--- config.mk ---
export PLATFORM = asap7
export DESIGN_NAME = bus_arbiter
export DESIGN_NICKNAME = d
export VERILOG_FILES = /design/src/rtl/bus_arbiter_pkg.sv /design/src/rtl/bus_arbiter_lane_align.sv /design/src/rtl/bus_arbiter.sv
export SDC_FILE = /design/constraint.sdc
export NUM_CORES = 1
export LEC_CHECK = 0
export BUFFER_PORTS_ARGS = -buffer_cell BUFx2_ASAP7_75t_R
export CAP_MARGIN = 20
export CORE_MARGIN = 0.5
export CORE_UTILIZATION = 45
export CORNER = WC
export DETAILED_ROUTE_END_ITERATION = 7
export PLACE_DENSITY = 0.72
export SLEW_MARGIN = 20
export SYNTH_ARGS = -nofsm -noshare
export SYNTH_HDL_FRONTEND = slang
export SYNTH_SLANG_ARGS = --single-unit
--- constraint.sdc ---
# times in ps, capacitances in fF
create_clock -name clk -period 890 [get_ports clk]
set_clock_uncertainty 20 [all_clocks]
set_input_delay 133.5 -clock clk [delete_from_list [all_inputs] [get_ports clk]]
set_output_delay 133.5 -clock clk [all_outputs]
set_load 5 [all_outputs]
--- src/rtl/bus_arbiter_pkg.sv ---
// Shared encodings for bus_arbiter: access sizes, arbiter states, word-tag helper.
package bus_arbiter_pkg;

   localparam logic [1:0] SIZE_BYTE = 2'd0;
   localparam logic [1:0] SIZE_HALF = 2'd1;
   localparam logic [1:0] SIZE_WORD = 2'd2;

   typedef enum logic [1:0] {
      IDLE  = 2'd0,
      FETCH = 2'd1,
      MEM   = 2'd2
   } state_t;

   function automatic logic [29:0] word_tag(input logic [31:0] addr);
      return addr[31:2];
   endfunction

endpackage

--- src/rtl/bus_arbiter_lane_align.sv ---
// bus_lane_align: combinational store byte-lane steering/strobe and load extract/extend.
module bus_lane_align
   import bus_arbiter_pkg::*;
(
   input  logic [1:0]  addr_lo,
   input  logic [1:0]  size,
   input  logic        is_signed,
   input  logic [31:0] store_data,
   input  logic [31:0] read_data,
   output logic [31:0] write_data,
   output logic [3:0]  write_strobe,
   output logic [31:0] load_value
);

   logic [7:0]  byte_s;
   logic [15:0] half_s;

   // Lane steering and extraction; size 3 falls through to word.
   always_comb begin
      write_data   = store_data;
      write_strobe = 4'b1111;
      load_value   = read_data;
      byte_s       = read_data[{addr_lo, 3'b000} +: 8];
      half_s       = addr_lo[1] ? read_data[31:16] : read_data[15:0];
      case (size)
         SIZE_BYTE: begin
            write_data   = {4{store_data[7:0]}};
            write_strobe = 4'b0001 << addr_lo;
            load_value   = {{24{is_signed & byte_s[7]}}, byte_s};
         end
         SIZE_HALF: begin
            write_data   = {2{store_data[15:0]}};
            write_strobe = 4'b0011 << {addr_lo[1], 1'b0};
            load_value   = {{16{is_signed & half_s[15]}}, half_s};
         end
         default: begin
            write_data   = store_data;
            write_strobe = 4'b1111;
            load_value   = read_data;
         end
      endcase
   end

endmodule

--- src/rtl/bus_arbiter.sv ---
// Arbitrates the external bus between fetch and load/store, holding results until accepted.
// Optional single-entry fetch buffer enabled by defining BUS_ARBITER_FETCH_BUFFER_EN.
module bus_arbiter
   import bus_arbiter_pkg::*;
#(
   parameter int ADDR_W = 32
) (
   input  logic              clk,
   input  logic              reset,
   input  logic              fetch_req,
   input  logic [ADDR_W-1:0] fetch_address,
   input  logic              fetch_accept,
   input  logic              fetch_flush,
   output logic [31:0]       fetch_data,
   output logic              fetch_ready,
   input  logic              mem_load,
   input  logic              mem_store,
   input  logic [ADDR_W-1:0] mem_address,
   input  logic [1:0]        mem_size,
   input  logic              mem_signed,
   input  logic [31:0]       mem_store_data,
   input  logic              mem_accept,
   output logic [31:0]       mem_load_data,
   output logic              mem_ready,
   output logic              ext_valid,
   output logic              ext_write,
   output logic [ADDR_W-1:0] ext_address,
   output logic [31:0]       ext_write_data,
   output logic [3:0]        ext_write_strobe,
   input  logic              ext_ready,
   input  logic [31:0]       ext_read_data
);

   state_t            state_r, next_state_s;
   logic              fetch_done_r, mem_done_r, flush_pending_r;
   logic [31:0]       fetch_data_r, mem_load_data_r;
   logic              ext_valid_r, ext_write_r;
   logic [ADDR_W-1:0] ext_address_r;
   logic [31:0]       ext_write_data_r;
   logic [3:0]        ext_write_strobe_r;
   logic [1:0]        lat_lo_r, lat_size_r;
   logic              lat_signed_r;
   logic [1:0]        sel_lo_s, sel_size_s;
   logic [31:0]       lane_wdata_s, lane_load_s;
   logic [3:0]        lane_strobe_s;
   logic              mem_req_s, mem_go_s, fetch_go_s, buf_take_s, fetch_fill_s;
   logic [31:0]       buf_data_s;
   logic              unused_s;

   assign unused_s     = ^fetch_address[1:0];
   assign mem_req_s    = mem_load | mem_store;
   assign mem_go_s     = mem_req_s & ~mem_done_r;
   assign fetch_go_s   = fetch_req & ~fetch_done_r & ~fetch_flush & ~buf_take_s;
   assign fetch_fill_s = (state_r == FETCH) & ext_ready & ~flush_pending_r & ~fetch_flush;

   // In IDLE the aligner sees the live request; afterwards the latched one.
   assign sel_lo_s   = (state_r == IDLE) ? mem_address[1:0] : lat_lo_r;
   assign sel_size_s = (state_r == IDLE) ? mem_size : lat_size_r;

   bus_lane_align u_lane_align (
      .addr_lo      (sel_lo_s),
      .size         (sel_size_s),
      .is_signed    (lat_signed_r),
      .store_data   (mem_store_data),
      .read_data    (ext_read_data),
      .write_data   (lane_wdata_s),
      .write_strobe (lane_strobe_s),
      .load_value   (lane_load_s)
   );

`ifdef BUS_ARBITER_FETCH_BUFFER_EN
   logic        buf_valid_r;
   logic [29:0] buf_tag_r;
   logic [31:0] buf_data_r;

   assign buf_data_s = buf_data_r;
   assign buf_take_s = (state_r == IDLE) & fetch_req & ~fetch_done_r & ~fetch_flush & ~mem_req_s
                     & buf_valid_r & (buf_tag_r == word_tag(fetch_address));

   // Fetch buffer: fill on kept fetches, drop on a store to the same word.
   always_ff @(posedge clk or negedge reset) begin
      if (!reset) begin
         buf_valid_r <= 1'b0;
         buf_tag_r   <= 30'd0;
         buf_data_r  <= 32'd0;
      end else if (fetch_fill_s) begin
         buf_valid_r <= 1'b1;
         buf_tag_r   <= word_tag(ext_address_r);
         buf_data_r  <= ext_read_data;
      end else if ((state_r == MEM) && ext_ready && ext_write_r &&
                   (word_tag(ext_address_r) == buf_tag_r)) begin
         buf_valid_r <= 1'b0;
      end
   end
`else
   assign buf_data_s = 32'd0;
   assign buf_take_s = 1'b0;
`endif

   // State register.
   always_ff @(posedge clk or negedge reset) begin
      if (!reset) state_r <= IDLE;
      else        state_r <= next_state_s;
   end

   // Next-state arbitration: memory stage is older and always wins.
   always_comb begin
      next_state_s = state_r;
      case (state_r)
         IDLE: begin
            if (mem_go_s)        next_state_s = MEM;
            else if (fetch_go_s) next_state_s = FETCH;
            else                 next_state_s = IDLE;
         end
         FETCH:   next_state_s = ext_ready ? IDLE : FETCH;
         MEM:     next_state_s = ext_ready ? IDLE : MEM;
         default: next_state_s = IDLE;
      endcase
   end

   // Bus drive, result capture and done-flag handshakes.
   always_ff @(posedge clk or negedge reset) begin
      if (!reset) begin
         fetch_done_r       <= 1'b0;
         mem_done_r         <= 1'b0;
         flush_pending_r    <= 1'b0;
         fetch_data_r       <= 32'd0;
         mem_load_data_r    <= 32'd0;
         ext_valid_r        <= 1'b0;
         ext_write_r        <= 1'b0;
         ext_address_r      <= '0;
         ext_write_data_r   <= 32'd0;
         ext_write_strobe_r <= 4'd0;
         lat_lo_r           <= 2'd0;
         lat_size_r         <= 2'd0;
         lat_signed_r       <= 1'b0;
      end else begin
         if (mem_accept && mem_done_r) mem_done_r <= 1'b0;
         if (fetch_flush)                       fetch_done_r <= 1'b0;
         else if (fetch_accept && fetch_done_r) fetch_done_r <= 1'b0;
         case (state_r)
            IDLE: begin
               if (mem_go_s) begin
                  ext_valid_r        <= 1'b1;
                  ext_write_r        <= mem_store;
                  ext_address_r      <= {mem_address[ADDR_W-1:2], 2'b00};
                  ext_write_data_r   <= mem_store ? lane_wdata_s : 32'd0;
                  ext_write_strobe_r <= mem_store ? lane_strobe_s : 4'd0;
                  lat_lo_r           <= mem_address[1:0];
                  lat_size_r         <= mem_size;
                  lat_signed_r       <= mem_signed;
               end else if (fetch_go_s) begin
                  ext_valid_r        <= 1'b1;
                  ext_write_r        <= 1'b0;
                  ext_address_r      <= {fetch_address[ADDR_W-1:2], 2'b00};
                  ext_write_data_r   <= 32'd0;
                  ext_write_strobe_r <= 4'd0;
               end else if (buf_take_s) begin
                  fetch_done_r <= 1'b1;
                  fetch_data_r <= buf_data_s;
               end
            end
            FETCH: begin
               if (ext_ready) begin
                  ext_valid_r     <= 1'b0;
                  flush_pending_r <= 1'b0;
                  if (fetch_fill_s) begin
                     fetch_data_r <= ext_read_data;
                     fetch_done_r <= 1'b1;
                  end
               end else if (fetch_flush) begin
                  flush_pending_r <= 1'b1;
               end
            end
            MEM: begin
               if (ext_ready) begin
                  ext_valid_r <= 1'b0;
                  mem_done_r  <= 1'b1;
                  if (!ext_write_r) mem_load_data_r <= lane_load_s;
               end
            end
            default: ext_valid_r <= 1'b0;
         endcase
      end
   end

   assign fetch_data       = fetch_data_r;
   assign fetch_ready      = fetch_done_r;
   assign mem_load_data    = mem_load_data_r;
   assign mem_ready        = mem_done_r;
   assign ext_valid        = ext_valid_r;
   assign ext_write        = ext_write_r;
   assign ext_address      = ext_address_r;
   assign ext_write_data   = ext_write_data_r;
   assign ext_write_strobe = ext_write_strobe_r;

endmodule
--- asap7_excerpts/config.mk ---
# Excerpt of asap7/config.mk
# The design's config.mk overrides what is set with ?=.
export DONT_USE_CELLS          = *x1p*_ASAP7* *xp*_ASAP7*
export DONT_USE_CELLS          += SDF* ICG*
export IO_PLACER_H             ?= M4
export IO_PLACER_V             ?= M5
export PLACE_DENSITY ?= 0.60
export MIN_ROUTING_LAYER       ?= M2
export MIN_CLK_ROUTING_LAYER   ?= M4
export MAX_ROUTING_LAYER       ?= M7
--- asap7_excerpts/tech.lef ---
# Excerpt of asap7/lef/asap7_tech_1x_201209.lef
LAYER M1
  TYPE ROUTING ;
  DIRECTION VERTICAL ;
  PITCH 0.036 ;
  WIDTH 0.018 ;
END M1
LAYER M2
  TYPE ROUTING ;
  DIRECTION HORIZONTAL ;
  WIDTH 0.018 ;
  PITCH 0.045 0.036 ;
END M2
LAYER M3
  TYPE ROUTING ;
  DIRECTION VERTICAL ;
  PITCH 0.036 ;
  WIDTH 0.018 ;
END M3
LAYER M4
  TYPE ROUTING ;
  DIRECTION HORIZONTAL ;
  PITCH 0.048 ;
  WIDTH 0.024 ;
END M4
LAYER M5
  TYPE ROUTING ;
  DIRECTION VERTICAL ;
  PITCH 0.048 ;
  WIDTH 0.024 ;
END M5
LAYER M6
  TYPE ROUTING ;
  DIRECTION HORIZONTAL ;
  PITCH 0.064 ;
  WIDTH 0.032 ;
END M6
LAYER M7
  TYPE ROUTING ;
  DIRECTION VERTICAL ;
  PITCH 0.064 ;
  WIDTH 0.032 ;
  TYPE ROUTING ;
  DIRECTION VERTICAL ;
END M7
# Excerpt of asap7/lef/asap7sc7p5t_28_R_1x_220121a.lef
SITE asap7sc7p5t
  CLASS CORE ;
  SIZE 0.054 BY 0.270 ;
END asap7sc7p5t
--- asap7_excerpts/setRC.tcl ---
# Excerpt of asap7/setRC.tcl
# kohm/um and fF/um, for estimates until the routed wires are extracted.
set_layer_rc -layer M2 -resistance 4.62311E-02 -capacitance 1.84542E-01
set_layer_rc -layer M3 -resistance 3.63251E-02 -capacitance 1.53955E-01
set_layer_rc -layer M4 -resistance 2.03083E-02 -capacitance 1.89434E-01
set_layer_rc -layer M5 -resistance 1.93005E-02 -capacitance 1.71593E-01
set_layer_rc -layer M6 -resistance 1.18619E-02 -capacitance 1.76146E-01
set_layer_rc -layer M7 -resistance 1.25311E-02 -capacitance 1.47030E-01
set_wire_rc -signal -resistance 3.23151E-02 -capacitance 1.73323E-01
set_wire_rc -clock -resistance 5.13971E-02 -capacitance 1.44549E-01
--- asap7_excerpts/cells.lib ---
/* Parts of the Liberty data used for synthesis and timing (excerpt, values as in the source). It
   holds, for a selection of cell families, the type with the most total area after synthesis of run
   1. It also covers part of the worst setup path after layout of run 1. Some of that path's arcs
   have their delay table, with only the index points near the path's slews and loads. Further
   tables are examples, with their first few index points only. All files have the units and
   conditions of the first. Other cells, attributes and tables are omitted. */
/* asap7/lib/NLDM/asap7sc7p5t_AO_RVT_SS_nldm_211120.lib.gz */
library (asap7sc7p5t_AO_RVT_SS_nldm_211120) {
  delay_model : table_lookup;
  capacitive_load_unit (1,ff);
  leakage_power_unit : "1pW";
  time_unit : "1ps";
  voltage_unit : "1V";
  nom_temperature : 100;
  nom_voltage : 0.63;
  operating_conditions (PVT_0P63V_100C) {
    process : 1;
    temperature : 100;
    voltage : 0.63;
  }
  power_lut_template (power_template_7x7_x1) {
    variable_1 : input_transition_time;
    variable_2 : total_output_net_capacitance;
  }
  cell (AO21x1_ASAP7_75t_R) {
    area : 0.08748;
    leakage_power () {
      value : 1595.57;
    }
    pin (Y) {
      direction : output;
      function : "(A1 * A2) + (B)";
      internal_power () {
        related_pin : "B";
        when : "(!A1 * !A2)";
        rise_power (power_template_7x7_x1) {
          index_1 ("5, 10");
          index_2 ("0.72, 1.44");
          values ( \
            "0.0825674, 0.085276", \
            "0.0801757, 0.0829891" \
          );
        }
      }
    }
    pin (A1) {
      direction : input;
      capacitance : 0.514506;
    }
    pin (A2) {
      direction : input;
      capacitance : 0.528252;
    }
    pin (B) {
      direction : input;
      capacitance : 0.529141;
    }
  }
}
/* asap7/lib/NLDM/asap7sc7p5t_SEQ_RVT_SS_nldm_220123.lib */
library (asap7sc7p5t_SEQ_RVT_SS_nldm_220123) {
  lu_table_template (delay_template_7x7) {
    variable_1 : input_net_transition;
    variable_2 : total_output_net_capacitance;
  }
  power_lut_template (passive_power_template_7x1) {
    variable_1 : input_transition_time;
  }
  cell (DFFASRHQNx1_ASAP7_75t_R) {
    area : 0.37908;
    leakage_power () {
      value : 4004.39;
    }
    pin (QN) {
      direction : output;
      function : "IQN";
      timing () {
        related_pin : "CLK";
        timing_sense : non_unate;
        timing_type : rising_edge;
        cell_fall (delay_template_7x7) {
          index_1 ("20, 40");
          index_2 ("11.52, 23.04");
          values ( \
            "162.66, 220.817", \
            "169.595, 227.733" \
          );
        }
      }
    }
    pin (CLK) {
      direction : input;
      capacitance : 0.433982;
      internal_power () {
        when : "(!D * !RESETN * !SETN * !QN)";
        rise_power (passive_power_template_7x1) {
          index_1 ("5, 10");
          values ( \
            "0.212268, 0.210696" \
          );
        }
      }
    }
    pin (D) {
      direction : input;
      capacitance : 0.527811;
    }
    pin (RESETN) {
      direction : input;
      capacitance : 0.704025;
    }
    pin (SETN) {
      direction : input;
      capacitance : 1.02641;
    }
    ff (IQN,IQNN) {
      clear : "!SETN";
      clocked_on : "CLK";
      next_state : "!D";
      preset : "!RESETN";
    }
  }
}
/* asap7/lib/NLDM/asap7sc7p5t_SIMPLE_RVT_SS_nldm_211120.lib.gz */
library (asap7sc7p5t_SIMPLE_RVT_SS_nldm_211120) {
  lu_table_template (delay_template_7x7_x1) {
    variable_1 : input_net_transition;
    variable_2 : total_output_net_capacitance;
  }
  cell (AND2x2_ASAP7_75t_R) {
    area : 0.08748;
    leakage_power () {
      value : 2258.46;
    }
    pin (Y) {
      direction : output;
      function : "(A * B)";
    }
    pin (A) {
      direction : input;
      capacitance : 0.447496;
    }
    pin (B) {
      direction : input;
      capacitance : 0.490388;
    }
  }
  cell (AND2x4_ASAP7_75t_R) {
    area : 0.1458;
    pin (Y) {
      direction : output;
      function : "(A * B)";
      timing () {
        related_pin : "A";
        timing_sense : positive_unate;
        timing_type : combinational;
        cell_fall (delay_template_7x7_x1) {
          index_1 ("80, 160, 320");
          index_2 ("5.76, 11.52");
          values ( \
            "57.8123, 65.9665", \
            "74.0895, 82.6853", \
            "96.0803, 105.4" \
          );
        }
      }
    }
    pin (A) {
      direction : input;
      capacitance : 0.952813;
    }
    pin (B) {
      direction : input;
      capacitance : 0.914873;
    }
  }
  cell (NAND2x2_ASAP7_75t_R) {
    area : 0.1458;
    pin (Y) {
      direction : output;
      function : "(!A) + (!B)";
      timing () {
        related_pin : "B";
        timing_sense : negative_unate;
        timing_type : combinational;
        cell_rise (delay_template_7x7_x1) {
          index_1 ("80, 160, 320");
          index_2 ("11.52, 23.04");
          values ( \
            "73.075, 109.878", \
            "99.4374, 140.659", \
            "135.037, 192.07" \
          );
        }
      }
    }
    pin (A) {
      direction : input;
      capacitance : 1.79122;
    }
    pin (B) {
      direction : input;
      capacitance : 1.91095;
    }
  }
  cell (OR3x2_ASAP7_75t_R) {
    area : 0.10206;
    pin (Y) {
      direction : output;
      function : "(A) + (B) + (C)";
      timing () {
        related_pin : "C";
        timing_sense : positive_unate;
        timing_type : combinational;
        cell_fall (delay_template_7x7_x1) {
          index_1 ("20, 40, 80");
          index_2 ("5.76, 11.52, 23.04, 46.08");
          values ( \
            "73.986, 90.7058, 120.346, 176.816", \
            "77.6124, 94.3507, 123.998, 180.49", \
            "84.3856, 101.16, 130.824, 187.266" \
          );
        }
      }
    }
    pin (A) {
      direction : input;
      capacitance : 0.54974;
    }
    pin (B) {
      direction : input;
      capacitance : 0.50876;
    }
    pin (C) {
      direction : input;
      capacitance : 0.538296;
    }
  }
}
The excerpt's cells in the synthesized netlist of run 1 --
Cells by type:
- DFFASRHQNx1 | count 142, area of all instances 53.829 um^2
- AO21x1 | count 124, area of all instances 10.848 um^2
- AND2x2 | count 79, area of all instances 6.911 um^2
- NAND2x2 | count 3, area of all instances 0.437 um^2
- OR3x2 | count 2, area of all instances 0.204 um^2
- AND2x4 | count 1, area of all instances 0.146 um^2
- other types (35) | count 488, area of all instances 43.463 um^2
- total | count 839, area of all instances 115.838 um^2

Worst setup path after layout of run 1, arc by arc --
With extracted wires. A load is pins plus wire; the timer also models wire resistance, so a delay can differ from the table's value at that load.
Launch: path kind register to register, launch clock arrival 122.6 ps
Arc by arc:
- DFFASRHQNx1 | arc CLK to QN, edge in and out rise to fall, input wire delay 0.0 ps, input transition 23.8 ps, load capacitance 13.64 fF, arc delay 173.8 ps
- AND2x4 | arc A to Y, edge in and out fall to fall, input wire delay 1.6 ps, input transition 167.1 ps, load capacitance 8.24 fF, arc delay 78.4 ps
- OR3x2 | arc C to Y, edge in and out fall to fall, input wire delay 1.0 ps, input transition 34.3 ps, load capacitance 20.30 fF, arc delay 114.0 ps
- NAND2x2 | arc B to Y, edge in and out fall to rise, input wire delay 1.8 ps, input transition 124.2 ps, load capacitance 18.89 fF, arc delay 107.3 ps
- OA21x2 | arc B to Y, edge in and out rise to rise, input wire delay 14.0 ps, input transition 176.1 ps, load capacitance 1.55 fF, arc delay 62.6 ps
- OA31x2 | arc A1 to Y, edge in and out rise to rise, input wire delay 0.3 ps, input transition 23.9 ps, load capacitance 0.64 fF, arc delay 41.9 ps
At the end point: arrival time 719.5 ps, data required time 962.1 ps, slack 242.6 ps

==> reports/summary.md, run 1 <==
The sequential cell fraction of total power came out at 0.287. The tools report the total number of placement rows as 59. Max-cap violations in this run came to 0. In this run the worst path has a maximum fanout of 25.

The type of the worst setup path was flip-flop to flip-flop. The number of antenna diodes in the final layout is 0. The worst path in the final design needs a cycle of 647 ps, including I/O delays and setup. The logs give 231 for the count of routing violations after the opening detailed-route iteration and 0.465 for the post-synthesis sequential area ratio. The run gives 0.251 as the worst max-slew margin expressed relative to the limit. Internal power comes to 0.000513 W. The die is 17.0 µm tall. The placeable core region is 255 µm². The placer's final routability congestion estimate came out at 0.568. Setup repair after global routing left no endpoint under its margin. Power spread over the standard cell area amounts to 6290 mW/mm². Most heavily used metal layer in global routing: M2. The number of fillers in the final layout is 1396, and the via count of the first global-routing pass is 8249. The logs give 1 for the yosys synthesis warning count and 0.213 for the routing usage on M3.

After detailed routing, the total wire length is 2.73 mm. The tree is rooted in a BUFx4. After legalization and detailed placement, the total HPWL measured 1.98 mm.

In the layout the commonest cells are BUFx2, INVx1, DFFASRHQNx1, TIEHIx1, AO21x1. The detailed router put a total of 1.00 mm of wire on M2. The run gives 2 as the worst-case clock buffer depth. After detailed routing, the number of vias per cell comes to 6.95. The number of buffers added to fix hold violations after cts came out at 0.

In the synthesized netlist the dominant register cell turns out to be DFFASRHQNx1. For the worst setup path, the data arrival time is 719 ps. For the endpoint required time on the critical path, the log shows 962 ps. The average footprint of a synthesized cell is 0.138 µm², and the M3 layer wire length in the routed design is 1.26 mm. Once detail routing completed, the nets flagged for antenna violations numbered 0. The width of the chip came out at 17.0 µm.

Leaving out fill and tap cells, the most frequent cell in the layout is BUFx2. With fillers left out, the area of the finished cells amounts to 145 µm². For this design the total switching power over the nets is 0.000400 W. Global routing usage summed across all routing layers: 0.113.

For this design, the sink count on the clock tree is 142. The maximum vdd ir drop was 2.29 mV; the post-route fraction of the period consumed by the critical path was 0.727. After clock tree synthesis, the clock-pin slew on the worst setup and hold paths is 24 ps. The post-layout net count was 1327. For this run, the top clock speed supported by timing is 1540 MHz.

The share of synthesized registers carrying an async set or reset was 1.00; the total standard cell area after synthesis was 116 µm². TritonCTS built the clock tree. The effective utilization at floorplan came out at 0.455.

The detailed router placed 9165 vias in this run. The latest clock arrival within the worst-skew pair is 125 ps. The post-synthesis instance total is 839, and the total grt overflow is 0. The run gives 17 as the number of CTS-inserted buffers. The switching portion of total power is 0.437, and the register bit count reported by yosys is 142. The max-slew violation total from the final report was 0; the leakage power total was 1430 nW. The first global-routing pass estimated 4.16 mm of wire. The routed length per instance was 2.07 µm; the setup-violating endpoint count in the final report was 0. For the share of power burned in the clock network, the log shows 0.156. The share of total power in combinational logic is 0.557.

The run finished with clean final reports. Relative to the synthesized area, the layout overhead comes to 25.4%. The M4 capacity usage during global routing is 0.0420. 276 I/O pins were placed.

The buffers inserted during post-CTS setup optimization was 0. The worst-margin pin slew came out at 240 ps. For the final routed database, the setup TNS stands at 0 ps. In this run the tool buffered the top-level ports with 271 buffer cells.

The CTS H-tree depth came out at 4. The logs give 0.274 for the global routing M2 resource utilization and 360 µm for the wire length on M4. Pin count of the biggest net entering global routing: 78. Class of the most critical hold timing path: input port to async pin. Before antenna repair, the detailed router went through 4 iterations. The die covers 290 µm². Counting distinct cell types in the post-synthesis netlist gives 41. In this run, post-CTS repair resized a total of 0 instances. The tools report the number of remaining DRC errors as 0. The worst setup path is launched from a flip-flop. The placed instance area is 138 µm².

STA classifies the critical path endpoint as a flip-flop. The fraction of final layout cells with drive strength greater than 1 came out at 0.403. The run gives 0 as the number of endpoints with negative hold slack in the final report.
-- flip-flops by register name (all words and copies together) (netlist names) --
register          cells
ext_write_data       32
fetch_data           32
mem_load_data        32
ext_address          30
ext_write_strobe      4
lat_lo_r              2
lat_size_r            2
state_r               2
ext_valid             1
ext_write             1
fetch_ready           1
flush_pending_r       1
lat_signed_r          1
mem_ready             1
-- layer usage --
metal / vias to the layer above / share of wire
M2: 4925 / 0.37
M7: - / 0
M6: 0 / 0
M5: 0 / 0.039
M3: 731 / 0.46
M4: 163 / 0.13
M1: 3346 / -
-- power groups by stage --
stage | Combinational (W) | Sequential [W] | Clock, W
detailed placement | 0.000503 | 0.000265 | 0
floorplan | 0.000427 | 0.000260 | 0
global placement | 0.000501 | 0.000264 | 0
CTS | 0.000505 | 0.000262 | 0.000145
finish | 0.000509 | 0.000262 | 0.000143
global route | 0.000529 | 0.000266 | 0.000150
-- layout make-up --
cell class                 instances  area, µm²  area share
sequential                       142       53.8       0.371
multi-input combinational        449       47.5       0.327
timing repair buffer             281       21.0       0.145
inverter                         152       6.66      0.0459
tie                              144       6.30      0.0434
tap                              118       3.44      0.0237
clock buffer                      17       3.37      0.0232
clock inverter                    15       3.18      0.0219
-- logic make-up (layout without fill, tap and decap cells) --
family          after synthesis  count (layout)  synth area share
flops                       142             142             0.465
fa+ha+maj                     1               1           0.00113
compound gates              261             261             0.262
buf+inv                     246             465             0.125
other cells                   2             144          0.000755
simple gates                187             187             0.146
-- worst max-delay path, cell delays in order (launching register included) --
cell and delay (ps):
DFFASRHQNx1 174, AND2x4 78, OR3x2 114, NAND2x2 107, OA21x2 63, OA31x2 42
-- worst paths after layout --
check,to,slack [ps],from,cells past startpoint
hold / removal,fetch_data[21],0.8,reset,1
setup reg to reg,mem_load_data[4],243,state_r[1],5
min in group clk,mem_ready,20,mem_accept,3
hold reg to reg,ext_write_strobe[3],63,ext_write_strobe[3],1
setup / recovery,mem_load_data[4],243,state_r[1],5
max in group asynchronous,ext_address[10],613,reset,2
-- per-stage QoR --
stage	worst slack, ps	cells	hold slack [ps]	power (W)	util
global placement	257	1284	63.3	0.000765	0.543
finish	243	1318	0.847	0.000914	0.570
detailed placement	257	1284	63.7	0.000768	0.543
floorplan	409	981	59.8	0.000687	-
CTS	250	1316	8.62	0.000912	0.568
global route	229	1318	2.27	0.000945	0.570
-- synth_stat cells (2+ instances only) --
cell,number,share of area
INVx1,152,0.057
DFFASRHQNx1,142,0.46
AO21x1,124,0.094
AND2x2,79,0.060
BUFx2,73,0.046
AND3x1,58,0.044
AO32x1,37,0.037
OA21x2,26,0.023
NAND2x1,20,0.015
OA31x2,17,0.032
BUFx3,11,0.0083
AO221x2,10,0.014
AO222x2,8,0.012
OA211x2,8,0.0081
AO221x1,7,0.0088
AO31x2,7,0.014
BUFx6f,7,0.0088
NOR2x1,7,0.0053
OR3x1,7,0.0053
OAI21x1,6,0.0060
AOI21x1,4,0.0040
NAND2x2,3,0.0038
AND3x2,2,0.0018
AOI221x1,2,0.0035
BUFx4f,2,0.0020
OAI22x1,2,0.0025
OR2x2,2,0.0015
OR3x2,2,0.0018
OR4x1,2,0.0018
(Power assumes the default switching activity.)
==> inputs of run 2 (changes only) <==
==> constraint.sdc (replaced) <==
# times in ps, capacitances in fF
create_clock -name clk -period 610 [get_ports clk]
set_clock_uncertainty 20 [all_clocks]
set_input_delay 91.5 -clock clk [delete_from_list [all_inputs] [get_ports clk]]
set_output_delay 91.5 -clock clk [all_outputs]
set_load 5 [all_outputs]
==> reports/summary.md, run 2 (synthesized netlist as in run 1, its figures left out) <==
The wire length of the first global-routing pass is 4.23 mm (+1.6%). The latest clock arrival within the worst-skew pair was 122 ps (-3 ps); the clock transition time at the flip-flop clock pins of the worst setup and hold paths was 23 ps (about the same). STA classifies the critical path startpoint as a flip-flop. The count of antenna diodes in the layout came out at 0 (unchanged). The critical path in this run is classified as flip-flop to flip-flop. The critical-path maximum fanout came out at 17 (-32%). The number of endpoints with negative hold slack in the final report was 0 (unchanged).

The worst setup path is captured at a flip-flop. The average via count per standard cell was 6.85 (-1.4%); the post-layout net count was 1395 (+5.1%). The internal power was 0.000761 W (+48%); the CTS sink count was 142 (unchanged).

Number of gates resized after CTS: 0 (unchanged). Via count of the first global-routing pass: 8444 (+2.4%). The maximum vdd ir drop is 3.98 mV (+74%). The run finished with clean final reports. Largest stage delay on the critical path: 136 ps (-38 ps). The setup total negative slack is 0 ps (unchanged), and the sum of net half-perimeters after detailed placement is 2.01 mm (+1.7%). Placeable core region: 255 µm² (unchanged).

The logs give 1398 (+0.14%) for the number of fillers in the final layout and 5.69 ps (+4.84 ps) for the tightest hold margin. The setup-violating endpoint count in the final report is 0 (unchanged), and the area added between synthesis and finish is 28.8%. The total number of placement rows was 59 (unchanged). Among all stages on the critical path, the largest delay is contributed by DFFASRHQNx1.

The cell family contributing the most delay on the critical path is simple AND/OR/NAND/NOR gates. The total of max-cap violations is 0 (unchanged). Switching portion of total power: 0.428 (-0.00960). The pin count of the biggest net entering global routing was 94 (+21%).

TritonCTS built the clock tree. The run gives 0.000569 W (+42%) as the switching power summed over all nets. The tools report the library cell used as clock root buffer as BUFx4. The number of detailed-routing iterations run before antenna repair is 4 (unchanged), and the data arrival time of the critical path is 646 ps (-74 ps).

The final standard cell utilization of the core came out at 0.586 (+0.0154). Share of total power in combinational logic: 0.561 (+0.004). The endpoint required time on the critical path is 681 ps (-282 ps), and the wire length on M4 is 365 µm (+1.4%). The post-route M2 wirelength is 998 µm (-0.20%), and the buffers inserted during post-CTS setup optimization is 0 (unchanged). The most common cell after layout, fill and taps aside was BUFx2. The min-delay analysis places its worst path in the category input port to flip-flop. The sequential cell fraction of total power was 0.285 (-0.002). Setup repair after global routing left no endpoint under its margin. The tools report the M3 layer wire length in the routed design as 1.32 mm (+4.5%). The number of remaining DRC errors came out at 0 (unchanged). The number of vias in the routed layout was 9500 (+3.7%); the worst-case clock buffer depth was 2 (unchanged). The logs give 0 (unchanged) for the max-slew violation total from the final report and 0.455 (unchanged) for the effective utilization at floorplan. The setup slack after layout came out at 35.0 ps (-208 ps). The number of buffer and inverter instances along the worst setup path is 0 (unchanged). The number of CTS-inserted buffers is 17 (unchanged), and the highest clock rate is 1740 MHz (+13%).

The run gives 226 (-2.2%) as the count of routing violations after the opening detailed-route iteration. The signal on the critical path passes through NAND2x2 -> AND3x1 -> OAI21x1 -> AND4x2 -> OA31x2. The worst-margin pin slew is 235 ps (-4.98 ps). The tools report the final wirelength as 2.78 mm (+1.9%).

The width of the chip was 17.0 µm (unchanged). The run gives 0.114 (+0.00137) as the global routing usage summed across all routing layers. The number of port buffers is 271 (unchanged). The vertical extent of the die was 17.0 µm (unchanged); the fraction of final layout cells with drive strength greater than 1 was 0.435 (+0.0320). The shortest period the worst path allows came out at 575 ps (-72.4 ps).

The run gives 290 µm² (unchanged) as the die footprint. The post-route fraction of the period consumed by the critical path is 0.943 (+0.215), and the routed length per instance is 2.01 µm (-3.1%). The top cell types in the final layout, fill and taps aside, are BUFx2, INVx1, DFFASRHQNx1, TIEHIx1, AO21x1. The number of top-level design ports is 276 (unchanged), and the minimum setup slack after placement is 46.6 ps (-211 ps).

Power density normalized to cell area: 8930 mW/mm² (+42%). For the leakage power total, the log shows 1510 nW (+5.0%). The worst max-slew margin expressed relative to the limit came out at 0.266 (+0.0156). The total grt overflow is 0 (unchanged). For the count of antenna-violating nets left after detailed routing, the log shows 0 (unchanged).

The logs give 4 (unchanged) for the CTS H-tree depth and 0.154 (-0.002) for the share of power burned in the clock network. For the placer's final routability congestion estimate, the log shows 0.562 (-1.1%).
## run 2: power groups by stage
| stage | clock (W) | sequential [W] | combinational [W] |
|---|---|---|---|
| after CTS | 0.000207 | 0.000379 | 0.000745 |
| after global placement | 0 | 0.000382 | 0.000735 |
| final | 0.000205 | 0.000379 | 0.000748 |
| after detailed placement | 0 | 0.000384 | 0.000739 |
| after floorplan | 0 | 0.000379 | 0.000623 |
| after global routing | 0.000214 | 0.000384 | 0.000779 |
## run 2: what timing repair did
| action | 4_1_cts | 5_1_grt |
|---|---|---|
| hold buffers | 35 | 24 |
| endpoints found under the setup margin | 0 | 0 |
| endpoints found under the hold margin | 123 | 32 |
## run 2: final cells by class
class / count / area, µm² / share of cell area
sequential: 142 / 53.8 / 0.361
multi-input combinational: 449 / 47.5 / 0.318
timing repair buffer: 349 / 26.2 / 0.176
inverter: 152 / 6.66 / 0.0447
tie: 144 / 6.30 / 0.0422
clock buffer: 22 / 4.10 / 0.0275
tap: 118 / 3.44 / 0.0231
clock inverter: 10 / 1.15 / 0.00772
## run 2: metal layers
metal / vias to the layer above / GRT usage / part of all wire
M5: 0 / 0.0282 / 0.036
M4: 156 / 0.0391 / 0.13
M1: 3482 / - / -
M3: 765 / 0.221 / 0.47
M6: 0 / 0 / 0
M7: - / 0 / 0
M2: 5097 / 0.277 / 0.36
## run 2: final timing paths
check                               startpoint             endpoint  slack (ps)  cells after the start
min                          fetch_address[22]      ext_address[22]           6                      3
max in group asynchronous                reset       fetch_data[24]         388                      6
max                                 state_r[0]     mem_load_data[7]          35                      5
min reg2reg                ext_write_strobe[2]  ext_write_strobe[2]          64                      1
max reg2reg                         state_r[0]     mem_load_data[7]          35                      5
min in group asynchronous                reset       fetch_data[20]           9                      4
## run 2: stage by stage
| step | power [W] | instance area, µm² | std cells |
|---|---|---|---|
| detailed placement | 0.00112 | 139 | 1293 |
| global route | 0.00138 | 149 | 1386 |
| global placement | 0.00112 | 139 | 1293 |
| floorplan | 0.00100 | 122 | 981 |
| finish | 0.00133 | 149 | 1386 |
| CTS | 0.00133 | 147 | 1360 |
## run 2: worst register-to-register path, delay by kind of cell (launching register included)
family / cells / stage delay, ps
AND/OR/NAND/NOR: 3 / 215
AO/OA/AOI/OAI: 2 / 173
flip-flops: 1 / 136
